`src/rtl/pkt_tx_scheduler.sv`:
```
// pkt_tx_scheduler
//
// Picks one pending packet (handshake or data), serializes it LSB first
// towards the bit stuffer, waits for the DPDM encoder to report end of
// packet, reports completion to the requester, and then enforces a
// fixed idle gap before the next grant.
//
// Parameters:
//   GAP_CYCLES   idle cycles forced after each out_done (1..15)
//
// Ports:
//   clock        system clock, all state on posedge
//   reset_n      asynchronous active-low reset
//   hs_req       handshake request level, held until hs_done
//   hs_pid       handshake PID nibble
//   data_req     data request level, held until data_done
//   data_pid     data PID nibble
//   data_payload 8-byte payload, byte 0 in bits [7:0]
//   data_crc16   precomputed CRC16, sent after the payload
//   bs_stall     bit stuffer inserting a stuff bit, out_bit not consumed
//   out_done     one-cycle pulse from the encoder after EOP
//   out_bit      serial bit to the bit stuffer
//   out_sending  out_bit is valid
//   hs_done      one-cycle pulse, handshake packet finished
//   data_done    one-cycle pulse, data packet finished
//   busy         high whenever the scheduler is not idle
module pkt_tx_scheduler #(
  parameter int GAP_CYCLES = 2
) (
  input  logic        clock,
  input  logic        reset_n,
  input  logic        hs_req,
  input  logic [3:0]  hs_pid,
  input  logic        data_req,
  input  logic [3:0]  data_pid,
  input  logic [63:0] data_payload,
  input  logic [15:0] data_crc16,
  input  logic        bs_stall,
  input  logic        out_done,
  output logic        out_bit,
  output logic        out_sending,
  output logic        hs_done,
  output logic        data_done,
  output logic        busy
);

  typedef enum logic [1:0] {
    IDLE,
    SEND,
    WAIT_DONE,
    GAP
  } state_e;

  localparam logic [6:0] HS_LAST   = 7'd7;
  localparam logic [6:0] DATA_LAST = 7'd87;
  localparam logic [6:0] GAP_LOAD  = 7'(GAP_CYCLES - 1);

  state_e      state_q, state_d;
  logic [87:0] shift_q, shift_d;
  logic [6:0]  cnt_q, cnt_d;
  logic        isHs_q, isHs_d;
  logic        hsDone_q, hsDone_d;
  logic        dataDone_q, dataDone_d;

  // The shift register shifts in zeros, so out_bit naturally returns to 0
  // once the last packet bit has been consumed.
  assign out_bit     = shift_q[0];
  assign out_sending = (state_q == SEND);
  assign hs_done     = hsDone_q;
  assign data_done   = dataDone_q;
  assign busy        = (state_q != IDLE);

  // State register; reset aborts any packet in flight without a done pulse.
  always_ff @(posedge clock or negedge reset_n) begin
    if (!reset_n) begin
      state_q    <= IDLE;
      shift_q    <= '0;
      cnt_q      <= '0;
      isHs_q     <= 1'b0;
      hsDone_q   <= 1'b0;
      dataDone_q <= 1'b0;
    end else begin
      state_q    <= state_d;
      shift_q    <= shift_d;
      cnt_q      <= cnt_d;
      isHs_q     <= isHs_d;
      hsDone_q   <= hsDone_d;
      dataDone_q <= dataDone_d;
    end
  end

  // Next-state logic. The counter is shared: bits remaining during SEND,
  // gap cycles remaining during GAP.
  always_comb begin
    state_d    = state_q;
    shift_d    = shift_q;
    cnt_d      = cnt_q;
    isHs_d     = isHs_q;
    hsDone_d   = 1'b0;
    dataDone_d = 1'b0;

    case (state_q)
      IDLE: begin
        // Handshakes win: they are short and latency-critical.
        if (hs_req) begin
          shift_d = {80'b0, ~hs_pid, hs_pid};
          cnt_d   = HS_LAST;
          isHs_d  = 1'b1;
          state_d = SEND;
        end else if (data_req) begin
          shift_d = {data_crc16, data_payload, ~data_pid, data_pid};
          cnt_d   = DATA_LAST;
          isHs_d  = 1'b0;
          state_d = SEND;
        end
      end

      SEND: begin
        if (!bs_stall) begin
          shift_d = {1'b0, shift_q[87:1]};
          if (cnt_q == 7'd0) begin
            state_d = WAIT_DONE;
          end else begin
            cnt_d = cnt_q - 7'd1;
          end
        end
      end

      WAIT_DONE: begin
        if (out_done) begin
          hsDone_d   = isHs_q;
          dataDone_d = ~isHs_q;
          cnt_d      = GAP_LOAD;
          state_d    = GAP;
        end
      end

      GAP: begin
        if (cnt_q == 7'd0) begin
          state_d = IDLE;
        end else begin
          cnt_d = cnt_q - 7'd1;
        end
      end

      default: begin
        state_d = IDLE;
      end
    endcase
  end

endmodule

```
`config.mk`:
```
export PLATFORM = asap7
export DESIGN_NAME = pkt_tx_scheduler
export DESIGN_NICKNAME = d
export VERILOG_FILES = /design/src/rtl/pkt_tx_scheduler.sv
export SDC_FILE = /design/constraint.sdc
export NUM_CORES = 1
export LEC_CHECK = 0
export BUFFER_PORTS_ARGS = -buffer_cell BUFx2_ASAP7_75t_R
export CORE_MARGIN = 1.5
export CORE_UTILIZATION = 59
export CORNER = TC
export CTS_BUF_LIST = BUFx4_ASAP7_75t_R BUFx8_ASAP7_75t_R
export DETAILED_ROUTE_END_ITERATION = 10
export PLACE_DENSITY = 0.83
export SYNTH_ARGS = -nofsm -noshare
export SYNTH_HDL_FRONTEND = slang
export SYNTH_SLANG_ARGS = --single-unit
```
`constraint.sdc`:
```
# times in ps, capacitances in fF
create_clock -name clock -period 349 [get_ports clock]
set_input_delay 34.9 -clock clock [delete_from_list [all_inputs] [get_ports clock]]
set_output_delay 34.9 -clock clock [all_outputs]
set_load 5 [all_outputs]
```
# Yosys cells after proc, flatten, opt, wreduce, memory -nomap -nowiden

Index checks and enable logic that the tools add are counted.

Bitwise gates (word level): 3
Multiplexer cells: 23
$add $sub $neg: 1
Equal/unequal tests: 8
Reductions and logical operators: 9

Operators with widths:

| cell                                                  | number |
|---|---|
| two-way mux 88 bit                                    | 3 |
| case mux 88 bit (2 select lines)                      | 1 |
| two-way mux 7 bit                                     | 5 |
| case mux 7 bit (4 select lines)                       | 1 |
| two-way mux 2 bit                                     | 6 |
| inverter 4 bit                                        | 2 |
| case mux 2 bit (4 select lines)                       | 1 |
| zero test 7 bit                                       | 1 |
| subtractor 7 x 1 -> 7 bit, second input constant      | 1 |
| two-way mux 1 bit                                     | 6 |
| inequality test 2 bit, second input constant          | 3 |
| AND reduction 3 bit                                   | 2 |
| nonzero test 2 bit                                    | 3 |
| AND reduction 5 bit                                   | 1 |
| equality test 2 bit, second input constant            | 2 |
| inequality test 3 bit, second input constant          | 1 |
| equality test 2 x 1 -> 1 bit, second input constant   | 1 |
| zero test 2 bit                                       | 1 |
| inequality test 2 x 1 -> 1 bit, second input constant | 1 |
| AND reduction 2 bit                                   | 1 |
| inverter 1 bit                                        | 1 |

Word-level logic and storage cells: 50
Output and inout bits: 5
Flip-flop bits (word level): 100
Input port bits: 94

# Longest topological paths before layout

Gate-level depths: netlist of run 1.

Depth in word-level cells: 4
Gate-level depth with buffers: 7
Mapped depth without buffers: 5

# Worst setup path before layout of run 1

Ideal clock, no wire load.

Path type: register to register
From: register state_q[1]
To: register shift_q[40]
Path buffers: 2
Data required time: 323.2 ps
Stages on the path, launching flop included: 7
Setup time: 25.8 ps
Arrival time: 225.3 ps
Period minus slack after synthesis: 251.1 ps
Setup slack: 97.9 ps
Path through: DFFASRHQNx1 INVx1 BUFx3 BUFx2 OR3x1 OA211x2 AOI21x1

Word-level cells in the longest chain between the ends: 3
Elaborated cells between the ends (all ways): 7
Those cells by class: 3 x eq/ne; 1 x mux; 3 x reduce/logical

Ends and longest elaborated chain:

| item                                                                   | line | source |
|---|---|---|
| from (decl)                                                            | 58   | `state_e state_q, state_d;` |
| from (signal assigned)                                                 | 83   | `state_q <= state_d;` |
| equality test 2 x 1 -> 1 bit / zero test 2 bit (equally long branches) | 102  | `case (state_q)` |
| inequality test 2 bit (no line) (tied with other cells)                | -    |  |
| AND reduction 3 bit (no line)                                          | -    |  |
| to (signal assigned)                                                   | 84   | `shift_q <= shift_d;` |
| to (decl)                                                              | 59   | `logic [87:0] shift_q, shift_d;` |

Parallel ways exist; a longest one is shown, timed or not.
A chain may end at the register's enable or synchronous reset.

# Final worst setup path of run 1

From: register state_q[1]
To: output port out_sending

Word-level cells in the longest chain between the ends: 1

Ends and longest elaborated chain:

| item                         | line | source |
|---|---|---|
| equality test 2 x 1 -> 1 bit | 68   | `assign out_sending = (state_q == SEND);` |
| to (decl)                    | 41   | `output logic out_sending,` |

No other way between the ends.

==> flow_summary_export.csv, run 1 <==
group,metric,value,unit
power,finalPower,1.96,mW
die,die_x,14.9,um
clock_tree,htreeDepth,3,
drt,drc,0,
placement,gp_congestion,0.532,
drt,initialDrtViolationCount,296,
placement,dp_slack,47.2,ps
die,die_h,14.9,um
sta,fmax,2980,MHz
sta,period_needed,335,ps
layout,drive_gt1_share,33.0,%
power,p_leak,61.0,nW
clock_tree,cts_buffer_depth,2,
layout,final_cells,832,
layout,fill_cells,682,
sta,rsz0062_at_grt,"false",
global_route,grt_pass1_wl,2860,um
layout,layout_commonest_cell,"BUFx2",
yosys,seq_area_frac_synth,45.2,%
power,p_per_area,20100,nW/um2
yosys,synth-seq-cells,100,
sta,whs,4.16,ps
layout,area.growth.synth_to_final,16.6,%
clock_tree,root_buffer,"BUFx4",
placement,io_buffers,98,
drt,top_layer_used,"M5",
drt,wl_m4,185,um
yosys,yosysWarnings,1,
layout,final_cell_mix,"BUFx2, DFFASRHQNx1, TIEHIx1",
layout,n_antenna_cell,0,
layout,seqCellArea,37.9,um2
sta,drv_slew,0,
sta,worst_clock_skew,5.38,ps
die,io_pins,99,
sta,setup_slack,13.6,ps
run,cap_viol_max_count,0,
die,initial_core_util,60.8,%
sta,tightestPinTransition,174,ps
power,ir_drop,9.30,mV
worst_setup_path,crit_type,"flip-flop to output port",
min_path,min_path_type,"primary input to flip-flop",
yosys,netlist_instances,567,
layout,fin_area,97.7,um2
die,core,138,um2
worst_setup_path,cp.required,314,ps
clock_tree,cts_buffers,9,
sta,setup_tns,0,ps
placement,post-dp-hpwl,1190,um
global_route,grt_max_degree,88,
drt,vias,6323,
placement,placed_area,95.5,um2
sta,finalCritPeriodShare,96.1,%
die,die_area,223,um2
worst_setup_path,crit_path_start_kind,"flip-flop",
drt,vias_per_cell,7.60,
sta,setup_viol,0,
die,rows,43,
clock_tree,insertion_delay,67,ps
yosys,syn_area,83.8,um2
layout,multi_input_area,40.6,um2
clock_tree,clock-sinks,100,
status,status,"finished clean",
layout,fin_nets,835,
clock_tree,clk_pin_slew,27,ps
global_route,grt_pass1_vias,5723,
drt,wl_per_cell,2.09,um
drt,first_pass_iters,4,
drt,ant_nets,0,
sta,slew_headroom,45.5,%
clock_tree,cts_tree,"built",
sta,finalHoldViolCount,0,
drt,wl_m2,627,um
global_route,track_usage,9.44,%
layout,utilization,70.8,%
worst_setup_path,crit_fanout,42,
drt,dr_wl_m3,866,um
worst_setup_path,arrival,300,ps
yosys,avgSynthCellArea,0.148,um2
yosys,synth_cell_types,31,
global_route,overflow,0,
drt,wl,1740,um
worst_setup_path,critPathCaptureType,"output port",
placement,placed_cells,808,
layout make-up:
cell class / instances / area share (%)
Multi-Input combinational cell: 389 / 41.6
Inverter: 19 / 0.940
Sequential cell: 100 / 38.8
Tap cell: 86 / 2.57
Tie cell: 100 / 4.48
Timing Repair Buffer: 122 / 10.0
Clock inverter: 4 / 0.298
Clock buffer: 12 / 1.33
final timing paths:
path,start,end,slack [ps],depth (start not counted)
min in group asynchronous,reset_n,shift_q[70]$_DFFE_PN0P_,12,3
max in group asynchronous,reset_n,shift_q[87]$_DFFE_PN0P_,225,4
hold / removal,hs_req,cnt_q[6]$_DFFE_PN0P_,4,3
setup / recovery,state_q[1]$_DFFE_PN0P_,out_sending,14,5
hold reg to reg,cnt_q[6]$_DFFE_PN0P_,cnt_q[6]$_DFFE_PN0P_,55,1
setup reg to reg,state_q[0]$_DFFE_PN0P_,shift_q[66]$_DFFE_PN0P_,28,6
worst max-delay path: stages, from the launching register on:
cell	delay (ps)
DFFASRHQNx1	70
BUFx3	37
NAND2x2	30
INVx2	14
BUFx4f	37
BUFx3	38
flip-flops by register name, summed over array words and instances, names as in the netlist:
| name | cells |
|---|---|
| cnt_q | 7 |
| data_done | 1 |
| hs_done | 1 |
| isHs_q | 1 |
| shift_q | 88 |
| state_q | 2 |
repair_timing:
action / 4_1_cts / 5_1_grt
endpoints found under the hold margin: 50 / 3
hold buffers: 4 / 3
setup endpoints to repair: 1 / 1
setup buffers: 1 / 0
resized for setup: 0 / 3
kinds of logic after synthesis:
| logic type | count (synthesis) | share of synthesized area (%) |
|---|---|---|
| other | 1 | 0.0522 |
| AOI/OAI and AO/OA | 209 | 29.2 |
| and+or+nand+nor | 179 | 19.1 |
| buffers and inverters | 77 | 6.26 |
| DFF | 100 | 45.2 |
| xor gates and xnor gates | 1 | 0.191 |
where the power goes:
group | switching, mW | total, mW | internal, mW
clock | 0.112 | 0.183 | 0.0708
combinational | 0.549 | 1.03 | 0.485
sequential | 0.135 | 0.747 | 0.611
synthesized netlist by cell type:
cell / count / area share, %
NOR2x1: 1 / 0.10
OA211x2: 88 / 12
OA21x2: 4 / 0.49
AND3x1: 4 / 0.42
OAI21x1: 4 / 0.56
AOI21x1: 85 / 12
AO22x1: 3 / 0.47
OAI22x1: 1 / 0.17
NAND2x1: 80 / 8.3
AND4x1: 4 / 0.49
NOR2x2: 1 / 0.17
NAND2x2: 1 / 0.17
OR3x1: 78 / 8.1
OR4x1: 1 / 0.12
BUFx6f: 1 / 0.17
XNOR2x2: 1 / 0.19
AO21x1: 11 / 1.1
INVx2: 1 / 0.070
AO32x1: 3 / 0.42
TIEHIx1: 1 / 0.052
OA31x2: 1 / 0.26
OA22x2: 1 / 0.17
INVx3: 1 / 0.087
INVx1: 17 / 0.89
AND2x2: 7 / 0.73
BUFx2: 52 / 4.5
BUFx3: 5 / 0.52
DFFASRHQNx1: 100 / 45
NAND3x1: 2 / 0.38
AOI211x1: 1 / 0.21
AO221x1: 7 / 1.2
routing by layer:
metal  global-route usage (%)  up-vias
M6                          0        0
M5                       2.95        0
M7                          0        -
M2                       23.0     3498
M3                       18.2      467
M4                       2.20       66
M1                          -     2292
Power figures use the tool's default switching activity.
==> inputs of run 2 (changes only) <==
ABC_AREA = 1   (was unset)
==> flow_summary_export.csv, run 2 <==
group,metric,value,unit
min_path,hold_path_end,"shift_q[7]$_DFFE_PN0P_",
yosys,synth_common_cells,"INVx1, OAI21x1, DFFASRHQNx1",
worst_setup_path,r2r-start,"state_q[1]$_DFFE_PN0P_",
worst_setup_path,critPathCaptureType,"flip-flop",
sta,worst_clock_skew,5.39,ps
layout,largest_register,"shift_q",
clock_tree,cts_setup_buffers,0,
layout,n_antenna_cell,0,
clock_tree,insertion_delay,67,ps
worst_setup_path,cp.required,394,ps
yosys,yosysWarnings,1,
power,clkPwrFrac,11.5,%
die,initial_core_util,60.1,%
clock_tree,post_cts_resized,0,
drt,ant_nets,0,
worst_setup_path,crit_start,"state_q[1]$_DFFE_PN0P_",
clock_tree,clock-sinks,100,
placement,post-dp-hpwl,1130,um
yosys,synth_top_area_share,44.3,%
placement,gp_congestion,0.552,
yosys,synth_cell_types,23,
clock_tree,cts_buffers,9,
sta,setup_viol,0,
clock_tree,htreeDepth,3,
placement,io_buffers,98,
placement,placed_area,96.8,um2
clock_tree,postCtsHoldBufs,86,
worst_setup_path,crit_type,"flip-flop to flip-flop",
yosys,synthTopCellsByArea,"DFFASRHQNx1, OAI21x1, OA22x2, AO21x1, INVx1",
drt,vias,6370,
yosys,synth_ff_type,"DFFASRHQNx1",
power,ir_drop,7.52,mV
global_route,track_usage,9.38,%
die,die_area,226,um2
die,die_x,15.0,um
layout,area.growth.synth_to_final,22.4,%
power,p_seq_share,32.5,%
layout,drive_gt1_share,36.5,%
die,die_h,15.0,um
min_path,holdPathStages,4,
yosys,synthArstFlopShare,100,%
die,io_pins,99,
sta,finalCritPeriodShare,91.4,%
die,rows,44,
yosys,netlist_instances,594,
sta,tightestPinTransition,208,ps
yosys,avgSynthCellArea,0.144,um2
yosys,synth-seq-cells,100,
worst_setup_path,reg2reg_to,"shift_q[71]$_DFFE_PN0P_",
sta,finalHoldViolCount,0,
min_path,min_path_type,"primary input to flip-flop",
layout,fill_cells,737,
power,p_sw_share,45.5,%
drt,wl,1710,um
yosys,seq_area_frac_synth,44.3,%
worst_setup_path,arrival,364,ps
clock_tree,root_buffer,"BUFx4",
min_path,holdCritStartpoint,"data_pid[3]",
sta,slew_headroom,35.1,%
die,core,142,um2
global_route,grt_pass1_vias,6372,
layout,fin_area,105,um2
status,status,"finished clean",
layout,layout_commonest_cell,"BUFx2",
sta,setup_tns,0,ps
layout,final_cell_mix,"BUFx2, INVx1, OAI21x1",
drt,drc,0,
global_route,grt_pass1_wl,2890,um
worst_setup_path,r2r_cells,7,
global_route,overflow,0,
sta,rsz0062_at_grt,"false",
layout,fin_nets,946,
drt,first_pass_iters,3,
worst_setup_path,r2r_setup_slack,30,ps
worst_setup_path,crit_fanout,63,
power,p_leak,69.0,nW
clock_tree,cts_tree,"built",
worst_setup_path,crit_path_start_kind,"flip-flop",
power,switchingPower,0.741,mW
global_route,grt_max_degree,83,
drt,wl_per_cell,1.81,um
layout,utilization,73.6,%
power,p_per_area,15600,nW/um2
layout,seqCellArea,37.9,um2
sta,drv_slew,0,
power,p_int,0.889,mW
yosys,syn_area,85.6,um2
sta,fmax,3140,MHz
layout,multi_input_area,38.8,um2
yosys,synth_top_area_cell,"DFFASRHQNx1",
run,cap_viol_max_count,0,
clock_tree,cts_buffer_depth,2,
drt,vias_per_cell,6.74,
layout,top_regs,"shift_q (88), cnt_q (7), state_q (2)",
sta,period_needed,319,ps
layout,largest_reg_flops,88,
drt,initialDrtViolationCount,214,
clock_tree,clk_pin_slew,28,ps
power,combinationalPowerShare,55.9,%
run 2: how the worst max path moves through the flow:
stage | to | slack [ps] | cells past startpoint
final | shift_q[71]$_DFFE_PN0P_ | 30 | 7
after floorplan | shift_q[45]$_DFFE_PN0P_ | 80 | 9
after detailed placement | shift_q[0]$_DFFE_PN0P_ | 46 | 8
after CTS | out_sending | 32 | 4
after global routing | out_sending | 23 | 4
after global placement | shift_q[0]$_DFFE_PN0P_ | 50 | 8
run 2: logic make-up (layout without fill, tap and decap cells):
| family | after synthesis | in the layout | synth area share, % |
|---|---|---|---|
| other | 1 | 100 | 0.0511 |
| AOI/OAI and AO/OA | 284 | 284 | 38.4 |
| and+or+nand+nor | 54 | 54 | 6.28 |
| buffers and inverters | 152 | 316 | 10.4 |
| xor gates and xnor gates | 3 | 3 | 0.562 |
| DFF | 100 | 100 | 44.3 |
run 2: critical path: stages, from the launching register on:
cell	delay (ps)
DFFASRHQNx1	88
BUFx6f	34
NAND2x2	20
NOR2x1	21
NOR2x2	18
NAND2x2	13
BUFx10	39
OAI21x1	31
run 2: stage by stage:
step / cells / hold slack [ps] / total power, mW / worst slack (ps)
after global routing: 945 / 1.25 / 1.69 / 22.8
after CTS: 944 / 0.592 / 1.63 / 32.3
after floorplan: 693 / 13.7 / 1.38 / 79.8
after global placement: 842 / 58.6 / 1.41 / 49.8
final: 945 / 2.72 / 1.63 / 30.1
after detailed placement: 842 / 57.9 / 1.43 / 46.2
run 2: power groups by stage:
stage               Combinational, mW  Clock, mW  Sequential, mW
finish                          0.912      0.188           0.530
CTS                             0.912      0.190           0.530
global placement                0.879          0           0.535
detailed placement              0.894          0           0.540
global route                    0.953      0.199           0.537
floorplan                       0.858          0           0.522
run 2: cell type report:
class	instances	area share, %
Inverter	104	4.41
Tap cell	88	2.45
Timing Repair Buffer	196	14.2
Clock inverter	5	0.404
Tie cell	100	4.17
Clock buffer	11	1.21
Multi-Input combinational cell	341	37.0
Sequential cell	100	36.2
run 2: routing by layer:
metal | vias up | wire, um | global-route usage, %
M2 | 3430 | 595 | 20.3
M7 | - | 0 | 0
M3 | 456 | 847 | 19.4
M5 | 0 | 72 | 3.29
M1 | 2420 | - | -
M4 | 64 | 191 | 2.81
M6 | 0 | 0 | 0
